<file path="config.mk">
export PLATFORM = ihp-sg13g2
export DESIGN_NAME = dcache_controller_flat
export DESIGN_NICKNAME = d
export VERILOG_FILES = /design/src/rtl/dcache_controller_if.sv /design/src/rtl/dcache_controller.sv /design/src/flat_wrapper.sv
export SDC_FILE = /design/constraint.sdc
export NUM_CORES = 1
export LEC_CHECK = 0
export ABC_CLOCK_PERIOD_IN_PS = 1400
export BUFFER_PORTS_ARGS = -buffer_cell sg13g2_buf_4
export CORE_ASPECT_RATIO = 0.5
export CORE_MARGIN = 24
export CORE_UTILIZATION = 57
export CTS_CLUSTER_DIAMETER = 30
export DETAILED_ROUTE_END_ITERATION = 7
export PLACE_DENSITY_LB_ADDON = 0.05
export SETUP_SLACK_MARGIN = 0.02
export SLEW_MARGIN = 25
export SYNTH_ARGS = -nofsm -noshare
export SYNTH_HDL_FRONTEND = slang
export SYNTH_SLANG_ARGS = --single-unit
export TNS_END_PERCENT = 1
</file>
<file path="constraint.sdc">
create_clock -name clk -period 1.4 [get_ports clk]
set_input_delay 0.14 -clock clk [delete_from_list [all_inputs] [get_ports clk]]
set_output_delay 0.14 -clock clk [all_outputs]
set_load 0.005 [all_outputs]
</file>
<file path="src/rtl/dcache_controller_if.sv">
// dcache_controller_if: CPU data port and memory block port of the data cache
//   CPU side : read, write, address, writedata -> cache; readdata, busywait <- cache
//   mem side : mem_read, mem_write, mem_address, mem_writedata <- cache; mem_readdata, mem_busywait -> cache
//   modport slave is the cache view, modport master the CPU/memory environment view
interface dcache_controller_if #(parameter int TAG_W = 3, parameter int IDX_W = 3);
  logic                   read;
  logic                   write;
  logic [TAG_W+IDX_W+1:0] address;
  logic [7:0]             writedata;
  logic [7:0]             readdata;
  logic                   busywait;
  logic                   mem_read;
  logic                   mem_write;
  logic [TAG_W+IDX_W-1:0] mem_address;
  logic [31:0]            mem_writedata;
  logic [31:0]            mem_readdata;
  logic                   mem_busywait;
  modport slave (
    input  read, write, address, writedata, mem_readdata, mem_busywait,
    output readdata, busywait, mem_read, mem_write, mem_address, mem_writedata
  );
  modport master (
    output read, write, address, writedata, mem_readdata, mem_busywait,
    input  readdata, busywait, mem_read, mem_write, mem_address, mem_writedata
  );
endinterface

</file>
<file path="src/rtl/dcache_controller.sv">
// dcache_controller: direct-mapped write-back write-allocate data cache with miss FSM
//   clk   : system clock
//   reset : asynchronous active-low reset
//   bus   : CPU request/response and memory block port (slave view)
module dcache_controller #(
  parameter int TAG_W = 3,
  parameter int IDX_W = 3
) (
  input logic                 clk,
  input logic                 reset,
  dcache_controller_if.slave  bus
);
  localparam int NB = 2 ** IDX_W;
  typedef enum logic [1:0] {IDLE, WRITEBACK, FETCH, UPDATE} state_t;
  state_t           r_state, w_next;
  logic             r_first;
  logic [31:0]      r_data [NB];
  logic [TAG_W-1:0] r_tag [NB];
  logic [NB-1:0]    r_valid, r_dirty;
  logic [31:0]      r_fetched;
  logic [TAG_W-1:0] w_tag;
  logic [IDX_W-1:0] w_idx;
  logic [1:0]       w_off;
  logic             w_hit, w_req, w_wr_hit;
  assign w_tag    = bus.address[TAG_W+IDX_W+1 -: TAG_W];
  assign w_idx    = bus.address[IDX_W+1:2];
  assign w_off    = bus.address[1:0];
  assign w_hit    = r_valid[w_idx] & (r_tag[w_idx] == w_tag);
  assign w_req    = bus.read | bus.write;
  assign w_wr_hit = reset & (r_state == IDLE) & bus.write & w_hit;
  assign bus.readdata = w_hit ? r_data[w_idx][{w_off, 3'b000} +: 8] : 8'h00;
  // Outputs are gated by reset so an aborted miss drops its strobes at once.
  // The memory busy flag is ignored in the first cycle of WRITEBACK/FETCH,
  // since memory has not yet seen the new strobe.
  always_comb begin
    w_next            = r_state;
    bus.busywait      = 1'b0;
    bus.mem_read      = 1'b0;
    bus.mem_write     = 1'b0;
    bus.mem_address   = '0;
    bus.mem_writedata = '0;
    if (reset)
      case (r_state)
        IDLE: begin
          bus.busywait = w_req & ~w_hit;
          if (w_req & ~w_hit) w_next = r_dirty[w_idx] ? WRITEBACK : FETCH;
        end
        WRITEBACK: begin
          bus.busywait      = 1'b1;
          bus.mem_write     = 1'b1;
          bus.mem_address   = {r_tag[w_idx], w_idx};
          bus.mem_writedata = r_data[w_idx];
          if (!r_first && !bus.mem_busywait) w_next = FETCH;
        end
        FETCH: begin
          bus.busywait    = 1'b1;
          bus.mem_read    = 1'b1;
          bus.mem_address = {w_tag, w_idx};
          if (!r_first && !bus.mem_busywait) w_next = UPDATE;
        end
        default: begin
          bus.busywait = 1'b1;
          w_next       = IDLE;
        end
      endcase
  end
  always_ff @(posedge clk or negedge reset) begin
    if (!reset) begin
      r_state <= IDLE;
      r_first <= 1'b0;
      r_valid <= '0;
      r_dirty <= '0;
    end else begin
      r_state <= w_next;
      r_first <= w_next != r_state;
      if (r_state == UPDATE) begin
        r_valid[w_idx] <= 1'b1;
        r_dirty[w_idx] <= 1'b0;
      end else if (w_wr_hit) r_dirty[w_idx] <= 1'b1;
    end
  end
  // Data and tag arrays are not cleared by reset; valid bits guard them.
  always_ff @(posedge clk) begin
    if (r_state == FETCH) r_fetched <= bus.mem_readdata;
    if (r_state == UPDATE) begin
      r_data[w_idx] <= r_fetched;
      r_tag[w_idx]  <= w_tag;
    end else if (w_wr_hit) r_data[w_idx][{w_off, 3'b000} +: 8] <= bus.writedata;
  end
endmodule

</file>
<file path="src/flat_wrapper.sv">
// flat-port wrapper written by rule: the top's interface ports become plain ports
module dcache_controller_flat 
#(
  parameter int TAG_W = 3,
  parameter int IDX_W = 3
)
  (clk, reset, bus_read, bus_write, bus_address, bus_writedata, bus_mem_readdata, bus_mem_busywait, bus_readdata, bus_busywait, bus_mem_read, bus_mem_write, bus_mem_address, bus_mem_writedata);
  dcache_controller_if #(.TAG_W(TAG_W), .IDX_W(IDX_W)) bus_i ();
  input logic clk;
  input logic reset;
  input wire logic [$bits(bus_i.read)-1:0] bus_read;
  input wire logic [$bits(bus_i.write)-1:0] bus_write;
  input wire logic [$bits(bus_i.address)-1:0] bus_address;
  input wire logic [$bits(bus_i.writedata)-1:0] bus_writedata;
  input wire logic [$bits(bus_i.mem_readdata)-1:0] bus_mem_readdata;
  input wire logic [$bits(bus_i.mem_busywait)-1:0] bus_mem_busywait;
  output wire logic [$bits(bus_i.readdata)-1:0] bus_readdata;
  output wire logic [$bits(bus_i.busywait)-1:0] bus_busywait;
  output wire logic [$bits(bus_i.mem_read)-1:0] bus_mem_read;
  output wire logic [$bits(bus_i.mem_write)-1:0] bus_mem_write;
  output wire logic [$bits(bus_i.mem_address)-1:0] bus_mem_address;
  output wire logic [$bits(bus_i.mem_writedata)-1:0] bus_mem_writedata;
  assign bus_i.read = bus_read;
  assign bus_i.write = bus_write;
  assign bus_i.address = bus_address;
  assign bus_i.writedata = bus_writedata;
  assign bus_i.mem_readdata = bus_mem_readdata;
  assign bus_i.mem_busywait = bus_mem_busywait;
  assign bus_readdata = bus_i.readdata;
  assign bus_busywait = bus_i.busywait;
  assign bus_mem_read = bus_i.mem_read;
  assign bus_mem_write = bus_i.mem_write;
  assign bus_mem_address = bus_i.mem_address;
  assign bus_mem_writedata = bus_i.mem_writedata;
  dcache_controller #(.TAG_W(TAG_W), .IDX_W(IDX_W)) u_core (.clk(clk), .reset(reset), .bus(bus_i));
endmodule
</file>
<file path="ihp-sg13g2_excerpts/config.mk">
# Some lines of ihp-sg13g2/config.mk
# A value set with ?= is a default, which the design's own settings replace.
export DONT_USE_CELLS += \
sg13g2_lgcp_1 \
sg13g2_sighold \
sg13g2_slgcp_1 \
sg13g2_dfrbp_2
export IO_PLACER_V ?= Metal2
export IO_PLACER_H ?= Metal3
export CORE_MARGIN ?= 17.5
export PLACE_DENSITY ?= 0.65
export MIN_ROUTING_LAYER    ?= Metal2
export MAX_ROUTING_LAYER    ?= Metal5
</file>
<file path="ihp-sg13g2_excerpts/tech.lef">
# Some lines of ihp-sg13g2/lef/sg13g2_tech.lef
LAYER Metal1
  TYPE ROUTING ;
  DIRECTION HORIZONTAL ;
  PITCH 0.42 ;
  WIDTH 0.16 ;
END Metal1
LAYER Metal2
  TYPE ROUTING ;
  DIRECTION VERTICAL ;
  PITCH 0.48 ;
  WIDTH 0.20 ;
END Metal2
LAYER Metal3
  TYPE ROUTING ;
  DIRECTION HORIZONTAL ;
  PITCH 0.42 ;
  WIDTH 0.20 ;
END Metal3
LAYER Metal4
  TYPE ROUTING ;
  DIRECTION VERTICAL ;
  PITCH 0.48 ;
  WIDTH 0.20 ;
END Metal4
LAYER Metal5
  TYPE ROUTING ;
  DIRECTION HORIZONTAL ;
  PITCH 0.42 ;
  WIDTH 0.20 ;
END Metal5
# Some lines of ihp-sg13g2/lef/sg13g2_stdcell.lef
SITE CoreSite
  CLASS CORE ;
  SIZE 0.48 BY 3.78 ;
END CoreSite
</file>
<file path="ihp-sg13g2_excerpts/setRC.tcl">
# Some lines of ihp-sg13g2/setRC.tcl
# kohm/um and pF/um, for estimates until the routed wires are extracted.
set_layer_rc -layer Metal2 -resistance 2.53519E-03 -capacitance 1.69121E-04
set_layer_rc -layer Metal3 -resistance 1.54329E-03 -capacitance 1.82832E-04
set_layer_rc -layer Metal4 -resistance 6.31424E-04 -capacitance 1.66454E-04
set_layer_rc -layer Metal5 -resistance 6.84051E-04 -capacitance 8.57431E-05
set_wire_rc -signal -resistance 2.07259E-03 -capacitance 1.73072E-04
set_wire_rc -clock -resistance 2.48603E-03 -capacitance 1.44812E-04
</file>
<file path="ihp-sg13g2_excerpts/cells.lib">
/* Excerpt of the cell library that the flow read, with its values unchanged. Cells: for some kinds
   of gate, the type with the most instances after synthesis of run 1. Some cells of the worst setup
   path after synthesis of run 1 are included. Some of that path's arcs have their delay table, with
   only the index points near the path's slews and loads. Of an arc's conditions, only those that
   set its delay on the path are kept. The other tables are samples, cut to their first index
   points. Other cells, attributes and tables are omitted. */
/* ihp-sg13g2/lib/sg13g2_stdcell_typ_1p20V_25C.lib */
library (sg13g2_stdcell_typ_1p20V_25C) {
  delay_model : table_lookup;
  capacitive_load_unit (1,pf);
  leakage_power_unit : "1pW";
  time_unit : "1ns";
  voltage_unit : "1V";
  nom_temperature : 25;
  nom_voltage : 1.2;
  operating_conditions (sg13g2_stdcell_typ_1p20V_25C) {
    process : 1;
    temperature : 25;
    voltage : 1.2;
  }
  power_lut_template (POWER_7x7ds1) {
    variable_1 : input_transition_time;
    variable_2 : total_output_net_capacitance;
  }
  lu_table_template (TIMING_DELAY_7x7ds1) {
    variable_1 : input_net_transition;
    variable_2 : total_output_net_capacitance;
  }
  power_lut_template (passive_POWER_7x1ds1) {
    variable_1 : input_transition_time;
  }
  cell (sg13g2_a221oi_1) {
    area : 14.5152;
    pin (Y) {
      direction : "output";
      function : "!((A1*A2)+(B1*B2)+C1)";
      timing () {
        related_pin : "B2";
        timing_sense : negative_unate;
        timing_type : combinational;
        when : "(A1 * !A2 * B1 * !C1)";
        cell_rise (TIMING_DELAY_7x7ds1) {
          index_1 ("0.0186, 0.0966, 0.174");
          index_2 ("0.001, 0.0234, 0.039");
          values ( \
            "0.107336, 0.3069, 0.444153", \
            "0.136267, 0.33759, 0.475176", \
            "0.157489, 0.364341, 0.502094" \
          );
        }
      }
    }
    pin (A1) {
      direction : "input";
      capacitance : 0.00296655;
      rise_capacitance : 0.00294125;
      fall_capacitance : 0.00299185;
    }
    pin (A2) {
      direction : "input";
      capacitance : 0.00300247;
      rise_capacitance : 0.00305076;
      fall_capacitance : 0.00295419;
    }
    pin (B1) {
      direction : "input";
      capacitance : 0.00292453;
      rise_capacitance : 0.00291621;
      fall_capacitance : 0.00293285;
    }
    pin (B2) {
      direction : "input";
      capacitance : 0.00302059;
      rise_capacitance : 0.00308525;
      fall_capacitance : 0.00295594;
    }
    pin (C1) {
      direction : "input";
      capacitance : 0.0028559;
      rise_capacitance : 0.00293337;
      fall_capacitance : 0.00277843;
    }
  }
  cell (sg13g2_and2_1) {
    area : 9.072;
    cell_leakage_power : 137.61;
    pin (X) {
      direction : "output";
      function : "(A*B)";
    }
    pin (A) {
      direction : "input";
      capacitance : 0.00254256;
      rise_capacitance : 0.00254437;
      fall_capacitance : 0.00254074;
    }
    pin (B) {
      direction : "input";
      capacitance : 0.00253612;
      rise_capacitance : 0.0025895;
      fall_capacitance : 0.00248274;
    }
  }
  cell (sg13g2_buf_4) {
    area : 14.5152;
    pin (X) {
      direction : "output";
      function : "A";
      timing () {
        related_pin : "A";
        timing_sense : positive_unate;
        timing_type : combinational;
        cell_fall (TIMING_DELAY_7x7ds1) {
          index_1 ("0.0186, 0.0966");
          index_2 ("0.001, 0.0936");
          values ( \
            "0.0624446, 0.126646", \
            "0.0998451, 0.165055" \
          );
        }
      }
    }
    pin (A) {
      direction : "input";
      capacitance : 0.00370215;
      rise_capacitance : 0.0038592;
      fall_capacitance : 0.00354511;
    }
  }
  cell (sg13g2_dfrbpq_1) {
    area : 48.9888;
    cell_leakage_power : 510.516;
    pin (Q) {
      direction : "output";
      function : "IQ";
    }
    pin (CLK) {
      direction : "input";
      capacitance : 0.00276968;
      rise_capacitance : 0.00296935;
      fall_capacitance : 0.00253673;
      internal_power () {
        rise_power (passive_POWER_7x1ds1) {
          index_1 ("0.0186, 0.0966");
          values ( \
            "0.0110468, 0.0106605" \
          );
        }
      }
    }
    pin (D) {
      direction : "input";
      capacitance : 0.00141962;
      rise_capacitance : 0.00140953;
      fall_capacitance : 0.00142972;
    }
    pin (RESET_B) {
      direction : "input";
      capacitance : 0.00508666;
      rise_capacitance : 0.00509659;
      fall_capacitance : 0.00507838;
    }
    ff (IQ,IQN) {
      clear : "RESET_B'";
      clocked_on : "CLK";
      next_state : "D";
    }
  }
  cell (sg13g2_mux2_1) {
    area : 18.144;
    pin (X) {
      direction : "output";
      function : "(!S*A0)+(S*A1)";
      timing () {
        related_pin : "S";
        timing_sense : negative_unate;
        timing_type : combinational;
        when : "(A0 * !A1)";
        cell_fall (TIMING_DELAY_7x7ds1) {
          index_1 ("0.0186, 0.0966, 0.174");
          index_2 ("0.001, 0.0234");
          values ( \
            "0.138607, 0.204684", \
            "0.171992, 0.237997", \
            "0.193266, 0.259153" \
          );
        }
      }
    }
    pin (A0) {
      direction : "input";
      capacitance : 0.00278055;
      rise_capacitance : 0.00282301;
      fall_capacitance : 0.00273808;
    }
    pin (A1) {
      direction : "input";
      capacitance : 0.00288461;
      rise_capacitance : 0.0029269;
      fall_capacitance : 0.00284232;
    }
    pin (S) {
      direction : "input";
      capacitance : 0.00505031;
      rise_capacitance : 0.00509659;
      fall_capacitance : 0.00500403;
    }
  }
  cell (sg13g2_nand2_1) {
    area : 7.2576;
    cell_leakage_power : 81.2456;
    pin (Y) {
      direction : "output";
      function : "!(A*B)";
    }
    pin (A) {
      direction : "input";
      capacitance : 0.00288593;
      rise_capacitance : 0.00292764;
      fall_capacitance : 0.00284422;
    }
    pin (B) {
      direction : "input";
      capacitance : 0.00297812;
      rise_capacitance : 0.00309603;
      fall_capacitance : 0.0028602;
    }
  }
  cell (sg13g2_nand3_1) {
    area : 9.072;
    pin (Y) {
      direction : "output";
      function : "!(A*B*C)";
      timing () {
        related_pin : "B";
        timing_sense : negative_unate;
        timing_type : combinational;
        cell_fall (TIMING_DELAY_7x7ds1) {
          index_1 ("0.174, 0.3294");
          index_2 ("0.001, 0.0234");
          values ( \
            "0.0964369, 0.254611", \
            "0.119542, 0.308527" \
          );
        }
      }
    }
    pin (A) {
      direction : "input";
      capacitance : 0.00287977;
      rise_capacitance : 0.00291574;
      fall_capacitance : 0.0028438;
    }
    pin (B) {
      direction : "input";
      capacitance : 0.00300949;
      rise_capacitance : 0.00311491;
      fall_capacitance : 0.00290407;
    }
    pin (C) {
      direction : "input";
      capacitance : 0.00297917;
      rise_capacitance : 0.00310025;
      fall_capacitance : 0.00285809;
    }
  }
  cell (sg13g2_nor3_2) {
    area : 16.3296;
    cell_leakage_power : 185.71;
    pin (Y) {
      direction : "output";
      function : "!(A+B+C)";
      timing () {
        related_pin : "B";
        timing_sense : negative_unate;
        timing_type : combinational;
        cell_fall (TIMING_DELAY_7x7ds1) {
          index_1 ("0.0186, 0.0966");
          index_2 ("0.001, 0.0468");
          values ( \
            "0.0259962, 0.0790378", \
            "0.0530125, 0.125909" \
          );
        }
      }
      internal_power () {
        related_pin : "C";
        rise_power (POWER_7x7ds1) {
          index_1 ("0.0186, 0.0966, 0.174");
          index_2 ("0.001, 0.0468, 0.078");
          values ( \
            "0.00614623, 0.00696937, 0.00694543", \
            "0.00595836, 0.0064926, 0.00653932", \
            "0.00624392, 0.00629698, 0.00667679" \
          );
        }
      }
    }
    pin (A) {
      direction : "input";
      capacitance : 0.00575969;
      rise_capacitance : 0.00569391;
      fall_capacitance : 0.00582547;
    }
    pin (B) {
      direction : "input";
      capacitance : 0.0057518;
      rise_capacitance : 0.00575015;
      fall_capacitance : 0.00575344;
    }
    pin (C) {
      direction : "input";
      capacitance : 0.00557185;
      rise_capacitance : 0.00574315;
      fall_capacitance : 0.00540054;
    }
  }
}
</file>
==> Use of the excerpt's cells after synthesis of run 1 <==
{ "synth_cells_by_type": {"columns": ["lib_cell", "n", "total_area_um2"], "rows": [
  ["nor3_2", 432, 7054.4],
  ["dfrbpq_1", 331, 16215.3],
  ["nand2_1", 287, 2082.9],
  ["and2_1", 279, 2531.1],
  ["mux2_1", 111, 2014.0],
  ["a221oi_1", 44, 638.7],
  ["buf_4", 30, 435.5],
  ["nand3_1", 9, 81.6],
  ["other types (23)", 945, 10933.3],
  ["total", 2468, 41986.8]
]} }

==> Worst setup path after synthesis of run 1, arc by arc <==
No wires, ideal clock.
{ "synth_launch": {"path_type": "input to register", "input_arrival_ns": 0.1400} }
{ "synth_path_arcs": {"columns": ["lib_cell", "arc", "edges", "input_transition_ns", "fanout", "load_pF", "cell_delay_ns", "out_arrival_ns"], "rows": [
  ["buf_16", "A->X", "rise->rise", 0.0000, 7, 0.0442, 0.0555, 0.1955],
  ["buf_16", "A->X", "rise->rise", 0.0241, 10, 0.0454, 0.0674, 0.2630],
  ["mux2_1", "S->X", "rise->fall", 0.0255, 1, 0.0030, 0.1473, 0.4103],
  ["a221oi_1", "B2->Y", "fall->rise", 0.0353, 3, 0.0088, 0.1832, 0.5935],
  ["nand3_1", "B->Y", "rise->fall", 0.1786, 1, 0.0036, 0.1152, 0.7087],
  ["buf_4", "A->X", "fall->fall", 0.0736, 6, 0.0178, 0.1006, 0.8093],
  ["a221oi_1", "A2->Y", "fall->rise", 0.0304, 1, 0.0039, 0.1487, 0.9580],
  ["buf_4", "A->X", "rise->rise", 0.1186, 2, 0.0347, 0.1491, 1.1071],
  ["buf_16", "A->X", "rise->rise", 0.0545, 10, 0.1734, 0.1077, 1.2148],
  ["buf_16", "A->X", "rise->rise", 0.0575, 10, 0.0382, 0.0822, 1.2970],
  ["and2_1", "A->X", "rise->rise", 0.0252, 1, 0.0058, 0.0836, 1.3806],
  ["nor3_2", "B->Y", "rise->fall", 0.0390, 1, 0.0014, 0.0336, 1.4142]
]} }
{ "synth_path_end": {"arrival_ns": 1.4142, "required_ns": 1.2762, "setup_slack_ns": -0.1380} }

==> impl_metrics.json, run 1 <==
{
  "nNetsFinal": 3451,
  "synth_xor_xnor_area_share": 0.000346,
  "insertion_delay_ps": 330,
  "hpwl_mm": 88.1,
  "ctsHtreeMaxLevel": 4,
  "rows": 50,
  "fin_ws_ps": -487,
  "slowest_stage": "dfrbpq_2",
  "synth_comb_area_leader": "simple AND/OR/NAND/NOR gates",
  "yosys.area_share.simple": 0.335,
  "path_buf_inv": 5,
  "ios": 102,
  "worstMarginPinSlew_ps": 424,
  "metal2_length_mm": 52.6,
  "hold_start": "bus_mem_busywait",
  "synth-seq-area-share": 0.386,
  "die_area_mm2": 0.104,
  "antenna_cells": 0,
  "ys.flop_type": "dfrbpq_1",
  "drc": 0,
  "grt_pass1_vias": 21300,
  "cts_max_path_buffers": 3,
  "synthMuxAreaShare": 0.0679,
  "timing.rr.start": "u_core.r_tag[6][2]",
  "synth_cells": 2468,
  "ys_ff_latch": 331,
  "routabilityCongestion": 0.498,
  "dp_cells": 3256,
  "yosysMostFrequentCell": "nor3_2",
  "core_area_mm2": 0.0725,
  "max-vdd-ir-drop_v": 0.0265,
  "yosys.cell_types.count": 31,
  "wl_metal4_mm": 5.82,
  "fin_crit_sh": 1.35,
  "track_usage": 0.142,
  "num_tap_cells": 0,
  "critPathMaxFanout": 2,
  "rsz0062_at_grt": "yes",
  "grt_max_degree": 17,
  "leakage_nw": 1540,
  "grt-ovfl-total": 0,
  "die_x_um": 432,
  "drive_gt1_frac": 0.348,
  "syn_area_per_cell_um2": 17.0,
  "hold_class": "primary input to flip-flop",
  "period_needed_ps": 1890,
  "finalMaxSlewViolations": 0,
  "run_status": "finished with violations",
  "end_kind": "output port",
  "first_iter_violations": 1446,
  "tns_ps": -96320,
  "violations": "max-fanout violations, negative setup slack",
  "clockRootBuffer": "buf_16",
  "setup_viol": 307,
  "vias": 21300,
  "cellPowerDensity_mw_per_mm2": 755,
  "ff_latch_area_mm2": 0.0162,
  "hold_violations": 0,
  "vias_per_cell": 6.12,
  "cp_top_family": "buffers and inverters",
  "fmax_mhz": 530,
  "hold_ws_ps": 122,
  "clkSlewWorstSetupHoldPaths_ps": 20,
  "skew_ps": 10.7,
  "yosys_warnings": 1,
  "antenna_left": 0,
  "clock_sinks": 331,
  "io_buffers": 101,
  "wl_per_cell_um": 33.2,
  "start_util": 0.579,
  "nFillCells": 2827,
  "yosys-top-cells-area": "dfrbpq_1 (39%), nor3_2 (17%), buf_16 (6.4%)",
  "wl_metal3_mm": 56.6,
  "relSlewSlack": 0.831,
  "yosys.area.top_type_share": 0.386,
  "crit_arrival_ps": 1750,
  "p_total_mw": 43.1,
  "maxCapViolations": 0,
  "chipHeight_um": 240,
  "critPathLaunchType": "flip-flop",
  "drt_wl_total_mm": 115,
  "cts_buffers": 99,
  "worst-setup-path-type": "flip-flop to output port",
  "crit_chain": "mux2_1 -> a221oi_1 -> nand3_1 -> buf_4 -> buf_2 -> a221oi_1 -> buf_2 -> buf_8 -> or2_1 -> a21oi_2 -> buf_4",
  "startpoint": "u_core.r_tag[5][0]",
  "synth_top_cell_by_area": "dfrbpq_1",
  "cp_slowest_stage_delay_ps": 180,
  "synth_compound_area_frac": 0.0988,
  "cts_tree": "done",
  "first_pass_iters": 5,
  "final_cells": 3473,
  "synth_common_cells": "nor3_2 (432), dfrbpq_1 (331), nand2_1 (287)",
  "grt_pass1_wl_mm": 168,
  "drv_fanout": 1,
  "antenna_found_initial": 0,
  "multi_input_area_mm2": 0.0213,
  "synthToLayoutAreaGrowth_pct": 36.0,
  "cp_data_required_time_ps": 1260,
  "netlist_area_mm2": 0.0420
}
## area by class of cell
cell class,instances,area share
timing repair buffer,788,0.196
sequential,331,0.284
tie,312,0.0397
inverter,19,0.00200
clock buffer,135,0.100
multi-input combinational,1847,0.372
clock inverter,41,0.00534
## repair_timing
| item | CTS | global route |
|---|---|---|
| endpoints found under the hold margin | 32 | 0 |
| pin swaps | 17 | 26 |
| endpoints found under the setup margin | 316 | 316 |
| hold buffers | 32 | 0 |
| setup buffers | 7 | 2 |
| resized for setup | 113 | 76 |
## sequential cells by signal, indices dropped and copies added, names as in the netlist
| register | count |
|---|---|
| u_core.r_data | 256 |
| u_core.r_dirty | 8 |
| u_core.r_fetched | 32 |
| u_core.r_first | 1 |
| u_core.r_state | 2 |
| u_core.r_tag | 24 |
| u_core.r_valid | 8 |
## worst min-delay path, delay by kind of cell
kind / cells / cell delay, ps
simple gates: 2 / 140
compound gates: 1 / 70
buf+inv: 1 / 60
## final timing paths
| check | endpoint | slack, ps | cells past startpoint |
|---|---|---|---|
| max | bus_busywait | -490 | 11 |
| min | u_core.r_first | 120 | 4 |
| max reg2reg | u_core.r_data[6][30] | -460 | 12 |
| min reg2reg | u_core.r_dirty[7] | 290 | 2 |
| max in group asynchronous | u_core.r_valid[1] | 560 | 5 |
| min in group asynchronous | u_core.r_state[0] | 150 | 2 |
## cell usage in the layout, fill, tap and decap left out, drive strengths merged, types with 32 or more instances in the layout
master / instances
a21oi: 38
a221oi: 44
a22oi: 55
and2: 279
buf: 891
dfrbpq: 331
dlygate4sd3: 32
inv: 60
mux2: 111
nand2: 287
nor2: 168
nor3: 518
o21ai: 279
tiehi: 312
## metrics by stage
stage,util,cell area [um^2],setup slack (ps)
floorplan,-,44200,-125
global placement,0.681,49400,-504
detailed placement,0.682,49400,-483
CTS,0.782,56700,-500
global route,0.788,57100,-600
finish,0.788,57100,-487
## metal layers
metal / track usage / up-vias / share of wire
Metal1: - / 10500 / -
Metal2: 0.310 / 9887 / 0.46
Metal3: 0.257 / 882 / 0.49
Metal4: 0.00416 / 24 / 0.050
Metal5: 0.000362 / - / 0.0021
## power breakdown
group	switching, mW	total [mW]	internal (mW)
registers	0.759	15.8	15.1
logic	4.90	9.37	4.47
clock network	4.77	17.9	13.1
total	10.4	43.1	32.6
## cell families (layout without fill, tap and decap cells)
| group | Yosys count | after routing |
|---|---|---|
| other | 1 | 312 |
| DFF | 331 | 331 |
| buffers and inverters | 289 | 983 |
| xor gates and xnor gates | 1 | 1 |
| AOI/OAI and AO/OA | 419 | 419 |
| muxes | 133 | 133 |
| and+or+nand+nor | 1294 | 1294 |
Note: power is estimated with default switching activity, not from simulation.
==> run 2: changes to the inputs <==
--- a/config.mk
+++ b/config.mk
@@ -5,11 +5,12 @@
 export SDC_FILE = /design/constraint.sdc
 export NUM_CORES = 1
 export LEC_CHECK = 0
+export ABC_AREA = 1
 export ABC_CLOCK_PERIOD_IN_PS = 1400
 export BUFFER_PORTS_ARGS = -buffer_cell sg13g2_buf_4
 export CORE_ASPECT_RATIO = 0.5
 export CORE_MARGIN = 24
-export CORE_UTILIZATION = 57
+export CORE_UTILIZATION = 54
 export CTS_CLUSTER_DIAMETER = 30
 export DETAILED_ROUTE_END_ITERATION = 7
 export PLACE_DENSITY_LB_ADDON = 0.05
==> run 2 against run 1 <==
Against the previous run: the run still ends with max-fanout violations, negative setup slack unresolved; worst hold slack got worse by 96 ps; clock power is 16% lower; sequential power grew 31%; die area fell by 22%; utilization increased by 1.1 points; sequential share of layout area rose by 9.4 points; flip-flop and latch count is the same; final cell count down 23%; combinational power is 6.2% lower; via count is 31% lower; power up 3.4%; maximum frequency increased by 12%; critical endpoint is now u_core.r_data[5][4].
==> impl_metrics.json, run 2 <==
{
  "largest_reg_flops": 256,
  "yosys_warnings": 1,
  "maxCapViolations": 0,
  "hold_violations": 0,
  "grt_pass1_vias": 14800,
  "period_needed_ps": 1680,
  "setup_viol": 284,
  "chipHeight_um": 213,
  "relSlewSlack": 0.851,
  "yosys-top-cells-area": "dfrbpq_1 (55%), o21ai_1 (9.3%), nand2_1 (7.9%)",
  "netlist_area_mm2": 0.0295,
  "vias_per_cell": 5.45,
  "leakage_nw": 1100,
  "cellPowerDensity_mw_per_mm2": 1040,
  "dp_cells": 2500,
  "antenna_cells": 0,
  "timing.rr.start": "u_core.r_tag[5][1]",
  "wl_metal3_mm": 31.8,
  "vias": 14600,
  "mostFrequentLayoutCells": "dfrbpq_1 (329), tiehi (312), inv_1 (304), o21ai_1 (302), nand2_1 (239)",
  "pwr-share-comb": 0.197,
  "fin_crit_sh": 1.20,
  "pre_cts_slack_ps": -573,
  "first_pass_iters": 5,
  "synth-seq-area-share": 0.550,
  "largestRegisters": "u_core.r_data x256, u_core.r_fetched x32, u_core.r_tag x24",
  "regMostFlops": "u_core.r_data",
  "die_x_um": 379,
  "cts_tree": "done",
  "fmax_mhz": 596,
  "start_util": 0.550,
  "end_kind": "flip-flop",
  "rows": 43,
  "rsz0062_at_grt": "yes",
  "hold_start": "bus_mem_readdata[17]",
  "violations": "max-fanout violations, negative setup slack",
  "drv_fanout": 1,
  "synth_cells": 1846,
  "final_cells": 2690,
  "track_usage": 0.116,
  "ys.flop_type": "dfrbpq_1",
  "ys_ff_latch": 331,
  "p_seq_frac": 0.466,
  "grt_max_degree": 17,
  "wl_metal4_mm": 3.11,
  "hold_class": "primary input to flip-flop",
  "run_status": "finished with violations",
  "p_sw_mw": 10.5,
  "grt-ovfl-total": 0,
  "insertion_delay_ps": 320,
  "nNetsFinal": 2689,
  "drc": 0,
  "metal2_length_mm": 38.1,
  "intPower_mw": 34.1,
  "io_buffers": 101,
  "sw_frac_of_total": 0.235,
  "worstMarginPinSlew_ps": 373,
  "clkSlewWorstSetupHoldPaths_ps": 20,
  "finalMaxSlewViolations": 0,
  "drive_gt1_frac": 0.249,
  "clock_sinks": 331,
  "ctsHtreeMaxLevel": 4,
  "crit_arrival_ps": 1870,
  "max-vdd-ir-drop_v": 0.0294,
  "synthToLayoutAreaGrowth_pct": 45.2,
  "grt_pass1_wl_mm": 108,
  "antenna_found_initial": 0,
  "cp_data_required_time_ps": 1590,
  "antenna_left": 0,
  "critPathMaxFanout": 8,
  "worst-setup-path-type": "primary input to flip-flop",
  "first_iter_violations": 956,
  "yosys.cell_types.count": 30,
  "critPathLaunchType": "primary input",
  "hpwl_mm": 52.5,
  "core_area_mm2": 0.0537,
  "cts_buffers": 83,
  "fin_ws_ps": -277,
  "ios": 102,
  "synth_common_cells": "dfrbpq_1 (331), nand2_1 (322), o21ai_1 (302)",
  "syn_area_per_cell_um2": 16.0,
  "final_common_cell": "dfrbpq_1",
  "routabilityCongestion": 0.459,
  "wl_per_cell_um": 27.1,
  "num_tap_cells": 0,
  "skew_ps": 7.84,
  "yosysMostFrequentCell": "dfrbpq_1",
  "yosys.area.top_type_share": 0.550,
  "startpoint": "bus_address[4]",
  "die_area_mm2": 0.0808,
  "clockRootBuffer": "buf_16",
  "synth_top_cell_by_area": "dfrbpq_1",
  "clkPwrFrac": 0.337,
  "drt_wl_total_mm": 73.0,
  "cts_max_path_buffers": 3
}
run 2: cell count changes in the layout (fill, tap and decap cells not counted), moves of 58 or more:
cell | before | now
nor2_1 | 149 | 58
buf_8 | 197 | 107
mux2_1 | 107 | 32
nand2_2 | 3 | 130
a22oi_1 | 55 | 137
inv_1 | 33 | 304
buf_1 | 205 | 147
and2_1 | 274 | 26
nor3_1 | 85 | 8
nor3_2 | 433 | 3
buf_2 | 189 | 58
run 2: critical path: stages:
cell and delay [ps]:
buf_8 70, nor2_2 90, buf_1 90, buf_1 60, buf_1 90, nand3_1 100, nand2_1 60, nor2_2 50
nand3_1 60, nand2_2 60, nor2_2 60, nand3_1 70, buf_4 100, inv_8 40, nand2_2 80, buf_1 110
nand2_2 50, inv_4 60, nor2_2 100, buf_2 130, buf_8 80, nand2_1 50, o21ai_1 40
run 2: metrics by stage:
| stage | TNS (ps) | cell area, um^2 | util | power, mW | hold WS [ps] |
|---|---|---|---|---|---|
| finish | -48030 | 42900 | 0.798 | 44.5 | 26.6 |
| global route | -88450 | 42900 | 0.798 | 46.2 | 7.87 |
| CTS | -50030 | 42100 | 0.784 | 44.0 | 0.120 |
| detailed placement | -126110 | 35600 | 0.663 | 28.7 | 276 |
| global placement | -114850 | 35600 | 0.663 | 28.5 | 276 |
| floorplan | -45060 | 31800 | - | 25.0 | 237 |
run 2: final timing paths:
check | endpoint | slack [ps] | cells after the start
min in group asynchronous | u_core.r_first | 80 | 2
min | u_core.r_fetched[17] | 30 | 2
max reg2reg | u_core.r_data[5][4] | -270 | 19
min reg2reg | u_core.r_dirty[5] | 290 | 2
max in group asynchronous | u_core.r_dirty[0] | 570 | 5
max | u_core.r_data[5][4] | -280 | 23
run 2: cell families after synthesis:
logic type	synth area share
simple gates	0.161
mux	0.0197
flops	0.550
other cells	0.000246
buf+inv	0.111
compound gates	0.159
run 2: power by group through the flow:
stage | clock network [mW] | logic [mW] | registers, mW
floorplan | 0 | 4.97 | 20.1
global placement | 0 | 7.78 | 20.7
detailed placement | 0 | 7.96 | 20.7
CTS | 15.0 | 8.34 | 20.7
global route | 15.5 | 9.66 | 21.1
finish | 15.0 | 8.79 | 20.7
run 2: repair_timing:
item	in CTS	in global routing
hold buffers	30	0
setup buffers	19	4
setup endpoints to repair	307	313
pin swaps	33	29
endpoints found under the hold margin	30	0
gates resized for setup	150	139
run 2: cell type report:
class | count | area, um^2
clock buffers | 110 | 4750
clock inverters | 29 | 210
fillers | 2106 | 10800
inverters | 306 | 1750
multi-input cells | 1092 | 10400
flip-flops and latches | 331 | 16200
tie cells | 312 | 2260
repair buffers | 510 | 7250
run 2: routing by layer:
metal,track usage,up-vias,share of wire
Metal1,-,7588,-
Metal5,0,-,0.00070
Metal2,0.283,6620,0.52
Metal4,0.00297,5,0.043
Metal3,0.190,436,0.44
==> run 3: changes to the inputs <==
--- a/config.mk
+++ b/config.mk
@@ -5,16 +5,15 @@
 export SDC_FILE = /design/constraint.sdc
 export NUM_CORES = 1
 export LEC_CHECK = 0
-export ABC_AREA = 1
 export ABC_CLOCK_PERIOD_IN_PS = 1400
 export BUFFER_PORTS_ARGS = -buffer_cell sg13g2_buf_4
 export CORE_ASPECT_RATIO = 0.5
-export CORE_MARGIN = 24
-export CORE_UTILIZATION = 54
+export CORE_UTILIZATION = 57
 export CTS_CLUSTER_DIAMETER = 30
 export DETAILED_ROUTE_END_ITERATION = 7
 export PLACE_DENSITY_LB_ADDON = 0.05
 export SETUP_SLACK_MARGIN = 0.02
+export SKIP_LAST_GASP = 1
 export SLEW_MARGIN = 25
 export SYNTH_ARGS = -nofsm -noshare
 export SYNTH_HDL_FRONTEND = slang
==> run 3 against run 2 <==
Against the previous run: the run still ends with max-fanout violations, negative setup slack unresolved; non-clock buffer count rose by 287; global-route usage rose by 3.5 points; flip-flop and latch count did not move; clock skew rose by 5.1 ps; clock power rose by 19%; via count rose by 44%; combinational power rose by 4.7%; die area rose by 18%; critical path depth fell by 7; register-to-register slack got worse by 270 ps; wire length rose by 55%; sequential share of layout area fell by 8.7 points; critical endpoint is now bus_mem_address[4]; highest routed layer unchanged.
==> impl_metrics.json, run 3 (synthesized netlist as in run 1, its figures left out) <==
{
  "run_status": "finished with violations",
  "violations": "max-fanout violations, negative setup slack",
  "hold_ws_ps": 125,
  "chipHeight_um": 227,
  "grt_pass1_vias": 21100,
  "grt_max_degree": 17,
  "skew_ps": 12.9,
  "worst-setup-path-type": "flip-flop to output port",
  "vias_per_cell": 6.08,
  "routabilityCongestion": 0.511,
  "io_buffers": 101,
  "setup_viol": 317,
  "period_needed_ps": 1980,
  "antenna_found_initial": 0,
  "insertion_delay_ps": 330,
  "die_area_mm2": 0.0950,
  "finalMaxSlewViolations": 0,
  "relSlewSlack": 0.806,
  "worstMarginPinSlew_ps": 487,
  "final_cells": 3474,
  "nFillCells": 2958,
  "start_util": 0.579,
  "clkPwrFrac": 0.416,
  "synthToLayoutAreaGrowth_pct": 32.5,
  "drv_fanout": 1,
  "num_tap_cells": 0,
  "cellPowerDensity_mw_per_mm2": 769,
  "nNetsFinal": 3459,
  "track_usage": 0.151,
  "leakage_nw": 1570,
  "hold_class": "primary input to flip-flop",
  "mostFrequentLayoutCells": "nor3_2 (433), dfrbpq_1 (326), tiehi (312), nand2_1 (287), buf_1 (287)",
  "wl_per_cell_um": 32.5,
  "max-vdd-ir-drop_v": 0.0477,
  "multi_input_area_mm2": 0.0211,
  "fin_ws_ps": -576,
  "rsz0062_at_grt": "yes",
  "cts_max_path_buffers": 3,
  "pwr-share-comb": 0.215,
  "grt_pass1_wl_mm": 165,
  "regMostFlops": "u_core.r_data",
  "die_x_um": 419,
  "antenna_cells": 0,
  "wl_metal4_mm": 5.76,
  "hold_violations": 0,
  "dp_cells": 3253,
  "grt-ovfl-total": 0,
  "crit_arrival_ps": 1840,
  "ff_latch_area_mm2": 0.0162,
  "drt_wl_total_mm": 113,
  "maxCapViolations": 0,
  "final_util": 0.768,
  "fmax_mhz": 506,
  "ctsHtreeMaxLevel": 4,
  "p_seq_frac": 0.369,
  "p_total_mw": 42.8,
  "antenna_left": 0,
  "cts_tree": "done",
  "r2r_slack_ps": -540,
  "intPower_mw": 32.5,
  "fin_crit_sh": 1.41,
  "hpwl_mm": 85.3,
  "core_area_mm2": 0.0725,
  "first_pass_iters": 5,
  "largest_reg_flops": 256,
  "final_common_cell": "nor3_2",
  "largestRegisters": "u_core.r_data x256, u_core.r_fetched x32, u_core.r_tag x24",
  "sw_frac_of_total": 0.241,
  "first_iter_violations": 1548,
  "cts_buffers": 98,
  "critPathLaunchType": "flip-flop",
  "clock_sinks": 331,
  "drive_gt1_frac": 0.310,
  "wl_metal3_mm": 55.9,
  "rows": 50,
  "p_sw_mw": 10.3,
  "clkSlewWorstSetupHoldPaths_ps": 20,
  "clockRootBuffer": "buf_16",
  "vias": 21100,
  "critPathMaxFanout": 2,
  "metal2_length_mm": 51.0,
  "cp_data_required_time_ps": 1260,
  "drc": 0,
  "ios": 102,
  "tns_ps": -113730,
  "end_kind": "output port"
}
-- run 3: power by group through the flow --
stage	registers [mW]	logic, mW	clock network (mW)
floorplan	15.6	5.93	0
global placement	15.8	8.61	0
detailed placement	15.9	8.79	0
CTS	15.8	9.00	17.8
global route	15.9	9.86	18.2
finish	15.8	9.20	17.8
-- run 3: per-layer routing --
metal   vias to the layer above  track usage  part of all wire
Metal4                       17      0.00421             0.051
Metal3                      865        0.273              0.50
Metal1                    10500            -                 -
Metal5                        -            0            0.0014
Metal2                     9786        0.334              0.45
-- run 3: final timing paths --
path	from	endpoint	cells past startpoint
max	u_core.r_tag[0][1]	bus_mem_address[4]	16
min	bus_address[5]	u_core.r_tag[1][0]	4
max reg2reg	u_core.r_tag[2][2]	u_core.r_data[3][13]	12
min reg2reg	u_core.r_valid[0]	u_core.r_valid[0]	1
max in group asynchronous	reset	u_core.r_valid[3]	4
min in group asynchronous	reset	u_core.r_dirty[4]	3
-- run 3: cell type report --
| cell class | instances | area share |
|---|---|---|
| Inverter | 19 | 0.00189 |
| Tie cell | 312 | 0.0407 |
| Timing Repair Buffer | 797 | 0.179 |
| Clock buffer | 130 | 0.102 |
| Clock inverter | 38 | 0.00473 |
| Sequential cell | 331 | 0.292 |
| Multi-Input combinational cell | 1847 | 0.380 |
-- run 3: what timing repair did --
action                                  in CTS  in global routing
endpoints found under the setup margin     316                317
hold buffers                                33                  0
gates resized for setup                      6                 15
hold endpoints to repair                    34                  0
pin swaps                                    7                 11
setup buffers                                7                 13
-- run 3: stage by stage --
stage	worst slack, ps	cell area (um^2)
floorplan	-125	44200
global placement	-617	48800
detailed placement	-662	48800
CTS	-558	55400
global route	-753	55600
finish	-576	55600
-- run 3: worst max-delay path, cell delays in order (launching register included) --
cell      delay, ps
dfrbpq_2        180
mux2_1          130
a22oi_1         110
o21ai_1          80
buf_1            90
buf_1            70
buf_1            60
buf_1            60
buf_1            70
buf_1            80
buf_1            70
buf_1            70
buf_1            70
buf_1            70
o21ai_1         120
nand2_1          80
buf_4            80
